--- src/rtl/load_store_unit_pkg.sv ---
// Shared definitions for the load/store unit: address width, access size codes,
// controller state type and a size helper.
package load_store_unit_pkg;

    localparam int MAX_LENGTH = 32;

    localparam logic [1:0] SZ_BYTE = 2'b00;
    localparam logic [1:0] SZ_HALF = 2'b01;
    localparam logic [1:0] SZ_WORD = 2'b10;

    typedef enum logic [1:0] {
        LSU_IDLE,
        LSU_RD,
        LSU_WR,
        LSU_RESP
    } lsu_state_e;

    // The reserved size code 2'b11 behaves as a word access.
    function automatic logic is_word(input logic [1:0] size);
        return size[1];
    endfunction

endpackage

--- src/rtl/load_store_unit_lane.sv ---
// Combinational big-endian lane logic: extracts and extends a load lane, and merges
// store data into the addressed lane of a memory word.
module lsu_lane_unit
    import load_store_unit_pkg::*;
(
    input  logic [31:0] word,
    input  logic [1:0]  offset,
    input  logic [1:0]  size,
    input  logic        is_signed,
    input  logic [31:0] wdata,
    output logic [31:0] extracted,
    output logic [31:0] merged
);

    logic [7:0]  byte_val;
    logic [15:0] half_val;

    always_comb begin
        extracted = '0;
        merged    = word;
        byte_val  = '0;
        half_val  = '0;
        if (is_word(size)) begin
            extracted = word;
            merged    = wdata;
        end else if (size == SZ_HALF) begin
            // offset[0] is ignored so a misaligned half is forced aligned.
            if (offset[1]) begin
                half_val      = word[15:0];
                merged[15:0]  = wdata[15:0];
            end else begin
                half_val      = word[31:16];
                merged[31:16] = wdata[15:0];
            end
            extracted = {{16{is_signed & half_val[15]}}, half_val};
        end else begin
            case (offset)
                2'd0: begin byte_val = word[31:24]; merged[31:24] = wdata[7:0]; end
                2'd1: begin byte_val = word[23:16]; merged[23:16] = wdata[7:0]; end
                2'd2: begin byte_val = word[15:8];  merged[15:8]  = wdata[7:0]; end
                default: begin byte_val = word[7:0]; merged[7:0] = wdata[7:0]; end
            endcase
            extracted = {{24{is_signed & byte_val[7]}}, byte_val};
        end
    end

endmodule

--- src/rtl/load_store_unit.sv ---
// MEM-stage load/store initiator for a word-organised big-endian memory; sub-word
// stores run as read-modify-write. Define MISALIGN_TRAP_EN to trap misaligned accesses.
module load_store_unit
    import load_store_unit_pkg::*;
#(
    parameter int ADDR_W = MAX_LENGTH,
    parameter int DATA_W = 32
) (
    input  logic              clk,
    input  logic              reset,
    input  logic              req_valid,
    output logic              req_ready,
    input  logic              req_we,
    input  logic [1:0]        req_size,
    input  logic              req_signed,
    input  logic [ADDR_W-1:0] req_addr,
    input  logic [DATA_W-1:0] req_wdata,
    output logic              resp_valid,
    output logic [DATA_W-1:0] resp_rdata,
    output logic              resp_err,
    output logic [ADDR_W-1:0] mem_addr,
    output logic              mem_re,
    output logic              mem_we,
    output logic [DATA_W-1:0] mem_wdata,
    input  logic [DATA_W-1:0] mem_rdata
);

    lsu_state_e        state, state_next;
    logic [ADDR_W-1:0] addr_r;
    logic [1:0]        size_r;
    logic              we_r;
    logic              signed_r;
    logic [DATA_W-1:0] wr_word;
    logic [DATA_W-1:0] rdata_r;
    logic [DATA_W-1:0] lane_extracted;
    logic [DATA_W-1:0] lane_merged;
    logic              accept;
    logic              misaligned;

    assign accept = req_valid && req_ready;

`ifdef MISALIGN_TRAP_EN
    logic err_r;

    assign misaligned = ((req_size == SZ_HALF) && req_addr[0]) ||
                        (is_word(req_size) && (req_addr[1:0] != 2'b00));
    assign resp_err   = err_r;

    always_ff @(posedge clk) begin
        if (reset) begin
            err_r <= 1'b0;
        end else if (accept) begin
            err_r <= misaligned;
        end
    end
`else
    assign misaligned = 1'b0;
    assign resp_err   = 1'b0;
`endif

    lsu_lane_unit u_lane (
        .word      (mem_rdata),
        .offset    (addr_r[1:0]),
        .size      (size_r),
        .is_signed (signed_r),
        .wdata     (wr_word),
        .extracted (lane_extracted),
        .merged    (lane_merged)
    );

    // wr_word carries the store data until RD, then the merged word for WR.
    always_ff @(posedge clk) begin
        if (reset) begin
            state    <= LSU_IDLE;
            addr_r   <= '0;
            size_r   <= '0;
            we_r     <= 1'b0;
            signed_r <= 1'b0;
            wr_word  <= '0;
            rdata_r  <= '0;
        end else begin
            state <= state_next;
            if (accept) begin
                addr_r   <= req_addr;
                size_r   <= req_size;
                we_r     <= req_we;
                signed_r <= req_signed;
                wr_word  <= req_wdata;
                rdata_r  <= '0;
            end
            if (state == LSU_RD) begin
                if (we_r) begin
                    wr_word <= lane_merged;
                end else begin
                    rdata_r <= lane_extracted;
                end
            end
        end
    end

    always_comb begin
        state_next = state;
        case (state)
            LSU_IDLE: begin
                if (req_valid) begin
                    if (misaligned) begin
                        state_next = LSU_RESP;
                    end else if (req_we && is_word(req_size)) begin
                        state_next = LSU_WR;
                    end else begin
                        state_next = LSU_RD;
                    end
                end
            end
            LSU_RD:   state_next = we_r ? LSU_WR : LSU_RESP;
            LSU_WR:   state_next = LSU_RESP;
            default:  state_next = LSU_IDLE;
        endcase
    end

    assign req_ready  = (state == LSU_IDLE);
    assign mem_re     = (state == LSU_RD);
    assign mem_we     = (state == LSU_WR);
    assign resp_valid = (state == LSU_RESP);
    assign mem_addr   = {addr_r[ADDR_W-1:2], 2'b00};
    assign mem_wdata  = wr_word;
    assign resp_rdata = rdata_r;

endmodule

--- config.mk ---
export PLATFORM = ihp-sg13g2
export DESIGN_NAME = load_store_unit
export DESIGN_NICKNAME = d
export VERILOG_FILES = /design/src/rtl/load_store_unit_pkg.sv /design/src/rtl/load_store_unit_lane.sv /design/src/rtl/load_store_unit.sv
export SDC_FILE = /design/constraint.sdc
export NUM_CORES = 1
export LEC_CHECK = 0
export ABC_CLOCK_PERIOD_IN_PS = 1450
export BUFFER_PORTS_ARGS = -buffer_cell sg13g2_buf_2
export CORE_UTILIZATION = 53
export CTS_CLUSTER_SIZE = 8
export DETAILED_ROUTE_END_ITERATION = 10
export PLACE_DENSITY = 0.83
export SLEW_MARGIN = 20
export SYNTH_ARGS = -nofsm -noshare
export SYNTH_HDL_FRONTEND = slang
export SYNTH_SLANG_ARGS = --single-unit
--- constraint.sdc ---
create_clock -name clk -period 1.45 [get_ports clk]
set_input_delay 0.0725 -clock clk [delete_from_list [all_inputs] [get_ports clk]]
set_output_delay 0.0725 -clock clk [all_outputs]
set_load 0.1 [all_outputs]
==> qor.yml, run 1 <==
drt:
  routed_wl_um: 30200
  drt_iter0_drc: 421
  ant_nets: 0
  first_pass_iters: 5
  vias_per_cell: 5.95
  drcViolationCount: 0
  vias: 6329
  wl_per_cell_um: 28.4
worst_setup_path:
  arrival_ps: 1510
  critPathRequiredTime_ps: 1600
  worstSetupPathType: "reg2reg"
  critical_path.startpoint_type: "register"
  endpoint_kind: "register"
  crit_path_max_fanout: 8
  crit_family: "buffers and inverters"
  timing.critical_path.buf_inv: 3
  crit_path_frequent_cell: "buf_1"
  slowest_delay_ps: 260
  cpMaxStageDelayCell: "dfrbpq_1"
  crit_chain: "nor2b_2 -> nand2b_1 -> buf_1 -> buf_2 -> buf_1 -> a221oi_1"
sta:
  setup_viol: 0
  max_slew_margin_pct: 81.5
  hold_viol: 0
  setup_tns_ps: 0
  tightest_slew_ps: 464
  fin_crit_ps: 1360
  drv_fanout: 1
  rsz0062_at_grt: "false"
  fin_skew_ps: 16.1
  fin_crit_sh_pct: 93.6
  max_freq_mhz: 737
  hold_ws_ps: 21.6
  slew_violations: 0
global_route:
  grt_pass1_vias: 6242
  grt_max_degree: 17
  antenna_found_initial: 0
  grt_pass1_wl_um: 43900
  overflow: 0
  track_usage_pct: 12.6
outcome:
  violations: "fanout limit"
  run_status: "finished, violations left"
cells_and_area:
  final_common_cell: "buf_2"
  final_util_pct: 77.0
  antennaDiodeCount: 0
  area_growth_pct: 40.1
  drive_above_1_share_pct: 22.1
  instances_no_fill: 1063
  fill_cells: 785
  final_cell_mix: "buf_2 (209), nand2_1 (142), dfrbpq_1 (102), tiehi (102), a21oi_1 (80)"
  fin_nets: 1158
place:
  gp_congestion: 0.567
  hpwl_um: 22600
  post-place-cells: 971
  placement.io_buffers: 200
yosys:
  syn_avg_cell_area_um2: 15.4
  yosys_register_bits: 102
  syn_inst: 683
  synth_area_mm2: 0.0105
  yosys.cell_types.count: 28
  synth_warnings: 1
  yosys-top-cells-area: "dfrbpq_1 (47%), nand2_1 (9.8%), a21oi_1 (6.9%)"
  synth_top_area_cell: "dfrbpq_1"
  synth_top_cell_area_share_pct: 47.5
  ys_seq_area_share_pct: 47.5
die:
  io_pins: 204
  initial_core_util_pct: 55.0
  core.rowCount: 36
  taps: 0
  fp.dieW_um: 176
  die_height_um: 176
  die_area_mm2: 0.0309
  coreArea_mm2: 0.0191
hold_path:
  min_path_type: "in2reg"
cts:
  cts_buffers: 17
  cts_buffer_depth: 2
  cts_resized: 0
  clk_pin_slew_ps: 30
  root_buffer: "buf_8"
  h-tree-depth: 4
  clk_latency_ps: 300
  cts_setup_buffers: 0
  cts_tree: "done"
  cts_sinks: 102
  holdBufCountCts: 56
run:
  drv.max_cap_violation_count: 0
power:
  vdd_drop_max_v: 0.0157
  leakagePower_nw: 393
  powerDensity_mw_per_mm2: 616
synthesized netlist by cell type:
library cell	n
tielo	1
nor2_1	11
nor3_1	6
buf_1	76
buf_2	13
tiehi	1
nand2b_1	9
nor4_1	1
nand2_1	142
or3_1	8
nand3b_1	3
buf_8	4
buf_4	6
o21ai_1	42
a22oi_1	44
or2_1	3
nor2b_1	16
a21oi_2	4
a221oi_1	44
nand4_1	1
inv_1	20
nand3_1	4
mux2_1	29
nor2_2	2
and2_1	10
dfrbpq_1	102
a21oi_1	80
a21o_1	1
kinds of logic (layout without fill, tap and decap cells):
logic type	after synthesis	count (layout)	share of synthesized area (%)
other cells	2	105	0.138
simple gates	216	216	16.4
mux	29	29	5.00
flops	102	102	47.5
compound gates	215	215	21.8
buf+inv	119	396	9.12
per-layer routing:
| metal | track usage (%) | wire length (um) | up-vias |
|---|---|---|---|
| Metal5 | 0 | 25 | - |
| Metal3 | 19.5 | 13100 | 284 |
| Metal4 | 0.306 | 1870 | 4 |
| Metal1 | - | - | 3093 |
| Metal2 | 31.9 | 15200 | 2948 |
where the power goes:
part | internal, W | total [W] | switching, W
registers | 0.00416 | 0.00429 | 0.000126
logic | 0.000642 | 0.00227 | 0.00163
clock network | 0.00167 | 0.00251 | 0.000842
worst paths after layout:
path | start | to | slack (ps) | depth (start not counted)
max | state[0]$_SDFFE_PP0P_ | resp_rdata[20]$_SDFF_PP0_ | 90 | 6
min | req_wdata[12] | mem_wdata[12]$_SDFFE_PP0P_ | 20 | 3
max reg2reg | state[0]$_SDFFE_PP0P_ | resp_rdata[20]$_SDFF_PP0_ | 90 | 6
min reg2reg | addr_r[17]$_SDFFE_PP0P_ | addr_r[17]$_SDFFE_PP0P_ | 300 | 2
metrics by stage:
stage | total power [W] | instance area (um2) | worst slack, ps
floorplan | 0.00592 | 11300 | 59.8
global placement | 0.00640 | 12900 | 183
detailed placement | 0.00643 | 12900 | 94.1
CTS | 0.00904 | 14600 | 95.4
global route | 0.00934 | 14700 | 17.2
finish | 0.00907 | 14700 | 92.5
cell type report:
cell class                 instances  area [um2]  area share (%)
clock inverter                    10        54.4           0.369
timing repair buffer             349        3510            23.8
multi-input combinational        460        4560            30.9
inverter                          20         109           0.739
tie                              105         762            5.17
clock buffer                      17         749            5.08
sequential                       102        5000            33.9
sequential cells by signal, indices dropped and copies added, names as in the netlist:
register,flops
signed_r,1
addr_r,32
we_r,1
mem_wdata,32
state,2
resp_rdata,32
size_r,2
worst register-to-register path: stages, from the launching register on:
cell,delay [ps]
dfrbpq_1,260
nor2b_2,160
nand2b_1,140
buf_1,210
buf_2,160
buf_1,130
a221oi_1,170
Power figures use the tool's default switching activity.
==> inputs of run 2 (changes only) <==
--- a/config.mk
+++ b/config.mk
@@ -7,10 +7,12 @@
 export LEC_CHECK = 0
 export ABC_CLOCK_PERIOD_IN_PS = 1450
 export BUFFER_PORTS_ARGS = -buffer_cell sg13g2_buf_2
+export CORE_MARGIN = 20
 export CORE_UTILIZATION = 53
 export CTS_CLUSTER_SIZE = 8
 export DETAILED_ROUTE_END_ITERATION = 10
 export PLACE_DENSITY = 0.83
+export RECOVER_POWER = 100
 export SLEW_MARGIN = 20
 export SYNTH_ARGS = -nofsm -noshare
 export SYNTH_HDL_FRONTEND = slang
==> run 2 against run 1 <==
The run ends with hold timing, fanout limit unresolved. Fmax fell by 0.62%. Core utilization is 0.84 points lower. Largest power group unchanged. Register-to-register slack about the same. Highest routed layer unchanged.
==> qor.yml, run 2 (synthesis results as in run 1) <==
sta:
  hold_viol: 1
  fin_crit_ps: 1370
  fin_crit_sh_pct: 94.2
  max_freq_mhz: 732
  tightest_slew_ps: 464
  hold_ws_ps: -0.562
  setup_viol: 0
  drv_fanout: 1
  slew_violations: 0
  max_slew_margin_pct: 81.5
  fin_skew_ps: 2.95
die:
  io_pins: 204
  taps: 0
  fp.dieW_um: 181
  coreArea_mm2: 0.0191
  core.rowCount: 36
  die_area_mm2: 0.0327
  initial_core_util_pct: 55.0
  die_height_um: 181
cells_and_area:
  fill_cells: 879
  area_growth_pct: 38.5
  drive_above_1_share_pct: 13.5
  final_util_pct: 76.2
  fin_nets: 1163
  final_cell_mix: "buf_1 (181), nand2_1 (141), buf_2 (113), tiehi (102), dfrbpq_1 (101)"
  finalInstanceArea_mm2: 0.0146
  antennaDiodeCount: 0
  final_common_cell: "buf_1"
global_route:
  track_usage_pct: 12.5
  grt_max_degree: 17
  grt_pass1_wl_um: 46400
  grt_pass1_vias: 6315
  antenna_found_initial: 0
  overflow: 0
power:
  leakagePower_nw: 382
  powerDensity_mw_per_mm2: 621
  vdd_drop_max_v: 0.0291
worst_setup_path:
  crit_path_max_fanout: 8
  crit_start: "state[0]$_SDFFE_PP0P_"
  worstSetupPathType: "reg2reg"
  r2r-start: "state[0]$_SDFFE_PP0P_"
  slowest_delay_ps: 240
  endpoint_kind: "register"
  cpMaxStageDelayCell: "dfrbpq_1"
  crit_chain: "nor2_2 -> and2_2 -> buf_1 -> buf_1 -> a22oi_1 -> a21oi_1"
  timing.critical_path.buf_inv: 2
  crit_family: "buffers and inverters"
  arrival_ps: 1530
  crit_path_frequent_cell: "buf_1"
  critical_path.startpoint_type: "register"
  critPathRequiredTime_ps: 1610
drt:
  drt_iter0_drc: 544
  routed_wl_um: 30900
  metal2Wirelength_um: 15700
  wl_per_cell_um: 28.9
  dr_wl_metal4_um: 1720
  wl_metal3_um: 13400
  ant_nets: 0
  drcViolationCount: 0
  first_pass_iters: 5
  vias: 6320
  vias_per_cell: 5.92
outcome:
  run_status: "finished, violations left"
  violations: "hold timing, fanout limit"
cts:
  cts_tree: "done"
  cts_sinks: 102
  h-tree-depth: 4
  clk_latency_ps: 290
  cts_buffers: 17
  root_buffer: "buf_8"
  cts_setup_buffers: 0
  cts_buffer_depth: 2
  clk_pin_slew_ps: 30
run:
  drv.max_cap_violation_count: 0
place:
  dpl_cell_area_mm2: 0.0130
  placement.io_buffers: 200
  gp_congestion: 0.618
  hpwl_um: 24200
hold_path:
  min_path_type: "in2reg"
  holdCritStartpoint: "req_addr[0]"
## run 2: changes by cell type in the layout (fill, tap and decap cells not counted), sizes merged
cell	previous run	this run
buf	301	314
dlygate4sd3	65	57
## run 2: metal layers
layer / track usage, % / part of all wire (%) / vias up
Metal5: 0 / 0.35 / -
Metal4: 0.191 / 5.6 / 14
Metal3: 19.4 / 43 / 273
Metal2: 31.7 / 51 / 2920
Metal1: - / - / 3113
## run 2: path summary, 6_finish.rpt
check                                            endpoint  depth (start not counted)  slack (ps)
worst max-delay path            mem_wdata[9]$_SDFFE_PP0P_                          6          80
worst min-delay path               addr_r[0]$_SDFFE_PP0P_                          3        -0.6
worst max register to register  mem_wdata[9]$_SDFFE_PP0P_                          6          80
worst min register to register     addr_r[6]$_SDFFE_PP0P_                          2         300
## run 2: repair_timing
action,4_1_cts,5_1_grt
hold buffers,57,0
endpoints found under the setup margin,3,33
hold endpoints to repair,56,0
gates resized for setup,1,3
## run 2: where the power goes
group          internal (W)  switching [W]
registers           0.00416       0.000118
logic              0.000600        0.00165
clock network       0.00167       0.000851
## run 2: metrics by stage
| stage | power, W | instances | hold slack [ps] | TNS (ps) | worst slack (ps) |
|---|---|---|---|---|---|
| 2_1_floorplan | 0.00592 | 786 | 178 | 0 | 59.8 |
| 3_3_place_gp | 0.00644 | 983 | 243 | 0 | 173 |
| 3_5_place_dp | 0.00648 | 984 | 245 | 0 | 2.41 |
| 4_1_cts | 0.00910 | 1068 | 0.241 | 0 | 42.6 |
| 5_1_grt | 0.00931 | 1068 | 0.404 | -13.6 | -9.67 |
| 6_report | 0.00905 | 1068 | -0.562 | 0 | 84.0 |
## run 2: cell type report
| class | count | area [um2] | area share (%) |
|---|---|---|---|
| Clock buffer | 17 | 749 | 5.14 |
| Clock inverter | 10 | 54.4 | 0.373 |
| Inverter | 20 | 109 | 0.747 |
| Multi-Input combinational cell | 460 | 4560 | 31.3 |
| Sequential cell | 102 | 5000 | 34.3 |
| Tie cell | 105 | 762 | 5.23 |
| Timing Repair Buffer | 354 | 3340 | 22.9 |
## run 2: worst min-delay path: stages
cell,delay [ps]
buf_2,60
nand2_1,50
a21oi_1,70
==> inputs of run 3 (changes only) <==
--- a/config.mk
+++ b/config.mk
@@ -5,13 +5,13 @@
 export SDC_FILE = /design/constraint.sdc
 export NUM_CORES = 1
 export LEC_CHECK = 0
-export ABC_CLOCK_PERIOD_IN_PS = 1450
+export ABC_CLOCK_PERIOD_IN_PS = 1200
 export BUFFER_PORTS_ARGS = -buffer_cell sg13g2_buf_2
 export CORE_MARGIN = 20
-export CORE_UTILIZATION = 53
+export CORE_UTILIZATION = 48
 export CTS_CLUSTER_SIZE = 8
 export DETAILED_ROUTE_END_ITERATION = 10
-export PLACE_DENSITY = 0.83
+export PLACE_DENSITY = 0.79
 export RECOVER_POWER = 100
 export SLEW_MARGIN = 20
 export SYNTH_ARGS = -nofsm -noshare
==> constraint.sdc (replaced) <==
create_clock -name clk -period 1.2 [get_ports clk]
set_input_delay 0.06 -clock clk [delete_from_list [all_inputs] [get_ports clk]]
set_output_delay 0.06 -clock clk [all_outputs]
set_load 0.1 [all_outputs]
==> run 3 against run 2 <==
The run ends with fanout limit unresolved. Sequential share of layout area fell by 1.8 points. Total power rose by 23%. Flip-flop and latch count did not move. Register-to-register slack got worse by 70 ps. Clock power rose by 21%. Final cell count rose by 3.1%. Via count fell by 1.5%. Largest power group unchanged.
==> qor.yml, run 3 (synthesis results as in run 1) <==
cts:
  clk_pin_slew_ps: 30
  h-tree-depth: 4
  cts_buffers: 17
  cts_buffer_depth: 2
  root_buffer: "buf_8"
  cts_tree: "done"
  cts_sinks: 102
  clk_latency_ps: 300
drt:
  ant_nets: 0
  vias: 6227
  top_layer_used: "Metal5"
  wl_per_cell_um: 27.9
  routed_wl_um: 30700
  dr_wl_metal4_um: 1450
  drt_iter0_drc: 406
  metal2Wirelength_um: 15700
  drcViolationCount: 0
  wl_metal3_um: 13600
  vias_per_cell: 5.66
  first_pass_iters: 5
place:
  hpwl_um: 23600
  placement.io_buffers: 200
  gp_congestion: 0.589
hold_path:
  worstHoldPathCells: 3
  min_path_type: "in2reg"
  whs_endpoint: "mem_wdata[25]$_SDFFE_PP0P_"
  holdCritStartpoint: "req_wdata[25]"
global_route:
  overflow: 0
  grt_pass1_vias: 6214
  grt_pass1_wl_um: 45400
  grt_max_degree: 17
  antenna_found_initial: 0
  track_usage_pct: 11.4
die:
  fp.dieW_um: 188
  die_area_mm2: 0.0354
  initial_core_util_pct: 49.5
  io_pins: 204
  coreArea_mm2: 0.0212
  taps: 0
  core.rowCount: 38
  die_height_um: 188
sta:
  fin_crit_ps: 1190
  setup_viol: 0
  hold_ws_ps: 15.5
  drv_fanout: 1
  max_slew_margin_pct: 89.5
  max_freq_mhz: 843
  rsz0062_at_grt: "true"
  tightest_slew_ps: 263
  slew_violations: 0
  fin_skew_ps: 9.22
  hold_viol: 0
  fin_crit_sh_pct: 98.8
cells_and_area:
  area_growth_pct: 46.2
  drive_above_1_share_pct: 25.3
  final_common_cell: "buf_2"
  antennaDiodeCount: 0
  final_util_pct: 72.5
  final_cell_mix: "buf_2 (220), nand2_1 (141), tiehi (102), dfrbpq_1 (97)"
  fill_cells: 968
  fin_nets: 1196
power:
  powerDensity_mw_per_mm2: 724
  vdd_drop_max_v: 0.0498
  leakagePower_nw: 486
worst_setup_path:
  timing.critical_path.buf_inv: 2
  cpMaxStageDelayCell: "dfrbpq_2"
  critPathRequiredTime_ps: 1360
  critical_path.startpoint_type: "register"
  worstSetupPathType: "reg2reg"
  arrival_ps: 1350
  crit_path_max_fanout: 8
  crit_chain: "nand3b_1 -> buf_2 -> nor2_2 -> a21oi_2 -> buf_8 -> or3_1 -> a21oi_2"
  r2r_slack_ps: 10
  crit_path_frequent_cell: "a21oi_2"
  crit_family: "simple AND/OR/NAND/NOR gates"
  r2r-start: "state[1]$_SDFFE_PP0P_"
  slowest_delay_ps: 200
  reg2reg_to: "mem_wdata[4]$_SDFFE_PP0P_"
  rr_worst_depth: 7
  endpoint_kind: "register"
run:
  drv.max_cap_violation_count: 0
outcome:
  violations: "fanout limit"
  run_status: "finished, violations left"
run 3: metal layers:
metal | global-route usage [%] | vias to the layer above
Metal4 | 0.453 | 9
Metal1 | - | 3170
Metal2 | 28.2 | 2832
Metal5 | 0 | -
Metal3 | 18.0 | 216
run 3: final cells by class:
cell class / instances / area (um2) / area share (%)
repair buffers: 387 / 4110 / 26.7
flip-flops and latches: 102 / 5010 / 32.5
tie cells: 105 / 762 / 4.95
clock buffers: 17 / 749 / 4.87
clock inverters: 10 / 54.4 / 0.354
inverters: 20 / 111 / 0.719
multi-input cells: 460 / 4590 / 29.8
run 3: power breakdown:
group          internal, W  switching, W  total, W
sequential         0.00503      0.000140   0.00517
clock              0.00202       0.00103   0.00305
combinational     0.000921       0.00199   0.00291
run 3: what timing repair did:
item | in CTS | in global routing
setup buffers | 3 | 7
cloned | 0 | 0
gates resized for setup | 4 | 27
endpoints found under the hold margin | 71 | 0
pin swaps | 2 | 10
hold buffers | 71 | 0
endpoints found under the setup margin | 14 | 79
run 3: worst max-delay path by stage:
stage                               start                          to  slack, ps  cells past startpoint
global route        state[1]$_SDFFE_PP0P_  mem_wdata[13]$_SDFFE_PP0P_        -50                      6
detailed placement  state[0]$_SDFFE_PP0P_   resp_rdata[25]$_SDFF_PP0_        -30                      6
finish              state[1]$_SDFFE_PP0P_   mem_wdata[4]$_SDFFE_PP0P_         10                      7
CTS                 state[0]$_SDFFE_PP0P_  mem_wdata[25]$_SDFFE_PP0P_         10                      6
global placement    state[0]$_SDFFE_PP0P_  mem_wdata[11]$_SDFFE_PP0P_         20                      6
floorplan           state[1]$_SDFFE_PP0P_   mem_wdata[6]$_SDFFE_PP0P_       -150                      8
run 3: worst reg2reg max path: stages (launching register included):
cell      delay (ps)
dfrbpq_2         200
nand3b_1         190
buf_2            140
nor2_2            80
a21oi_2          130
buf_8            110
or3_1            140
a21oi_2           70
run 3: through the flow:
step                      instance area [um2]  total power [W]  TNS [ps]  cells  setup slack, ps
after global placement                  13200          0.00785         0    993             19.2
final                                   15400           0.0111         0   1101             14.1
after detailed placement                13200          0.00788      -150    993            -28.0
after floorplan                         11400          0.00719     -8610    786             -153
after global routing                    15400           0.0115      -347   1101            -54.3
after CTS                               15200           0.0111         0   1094             9.68
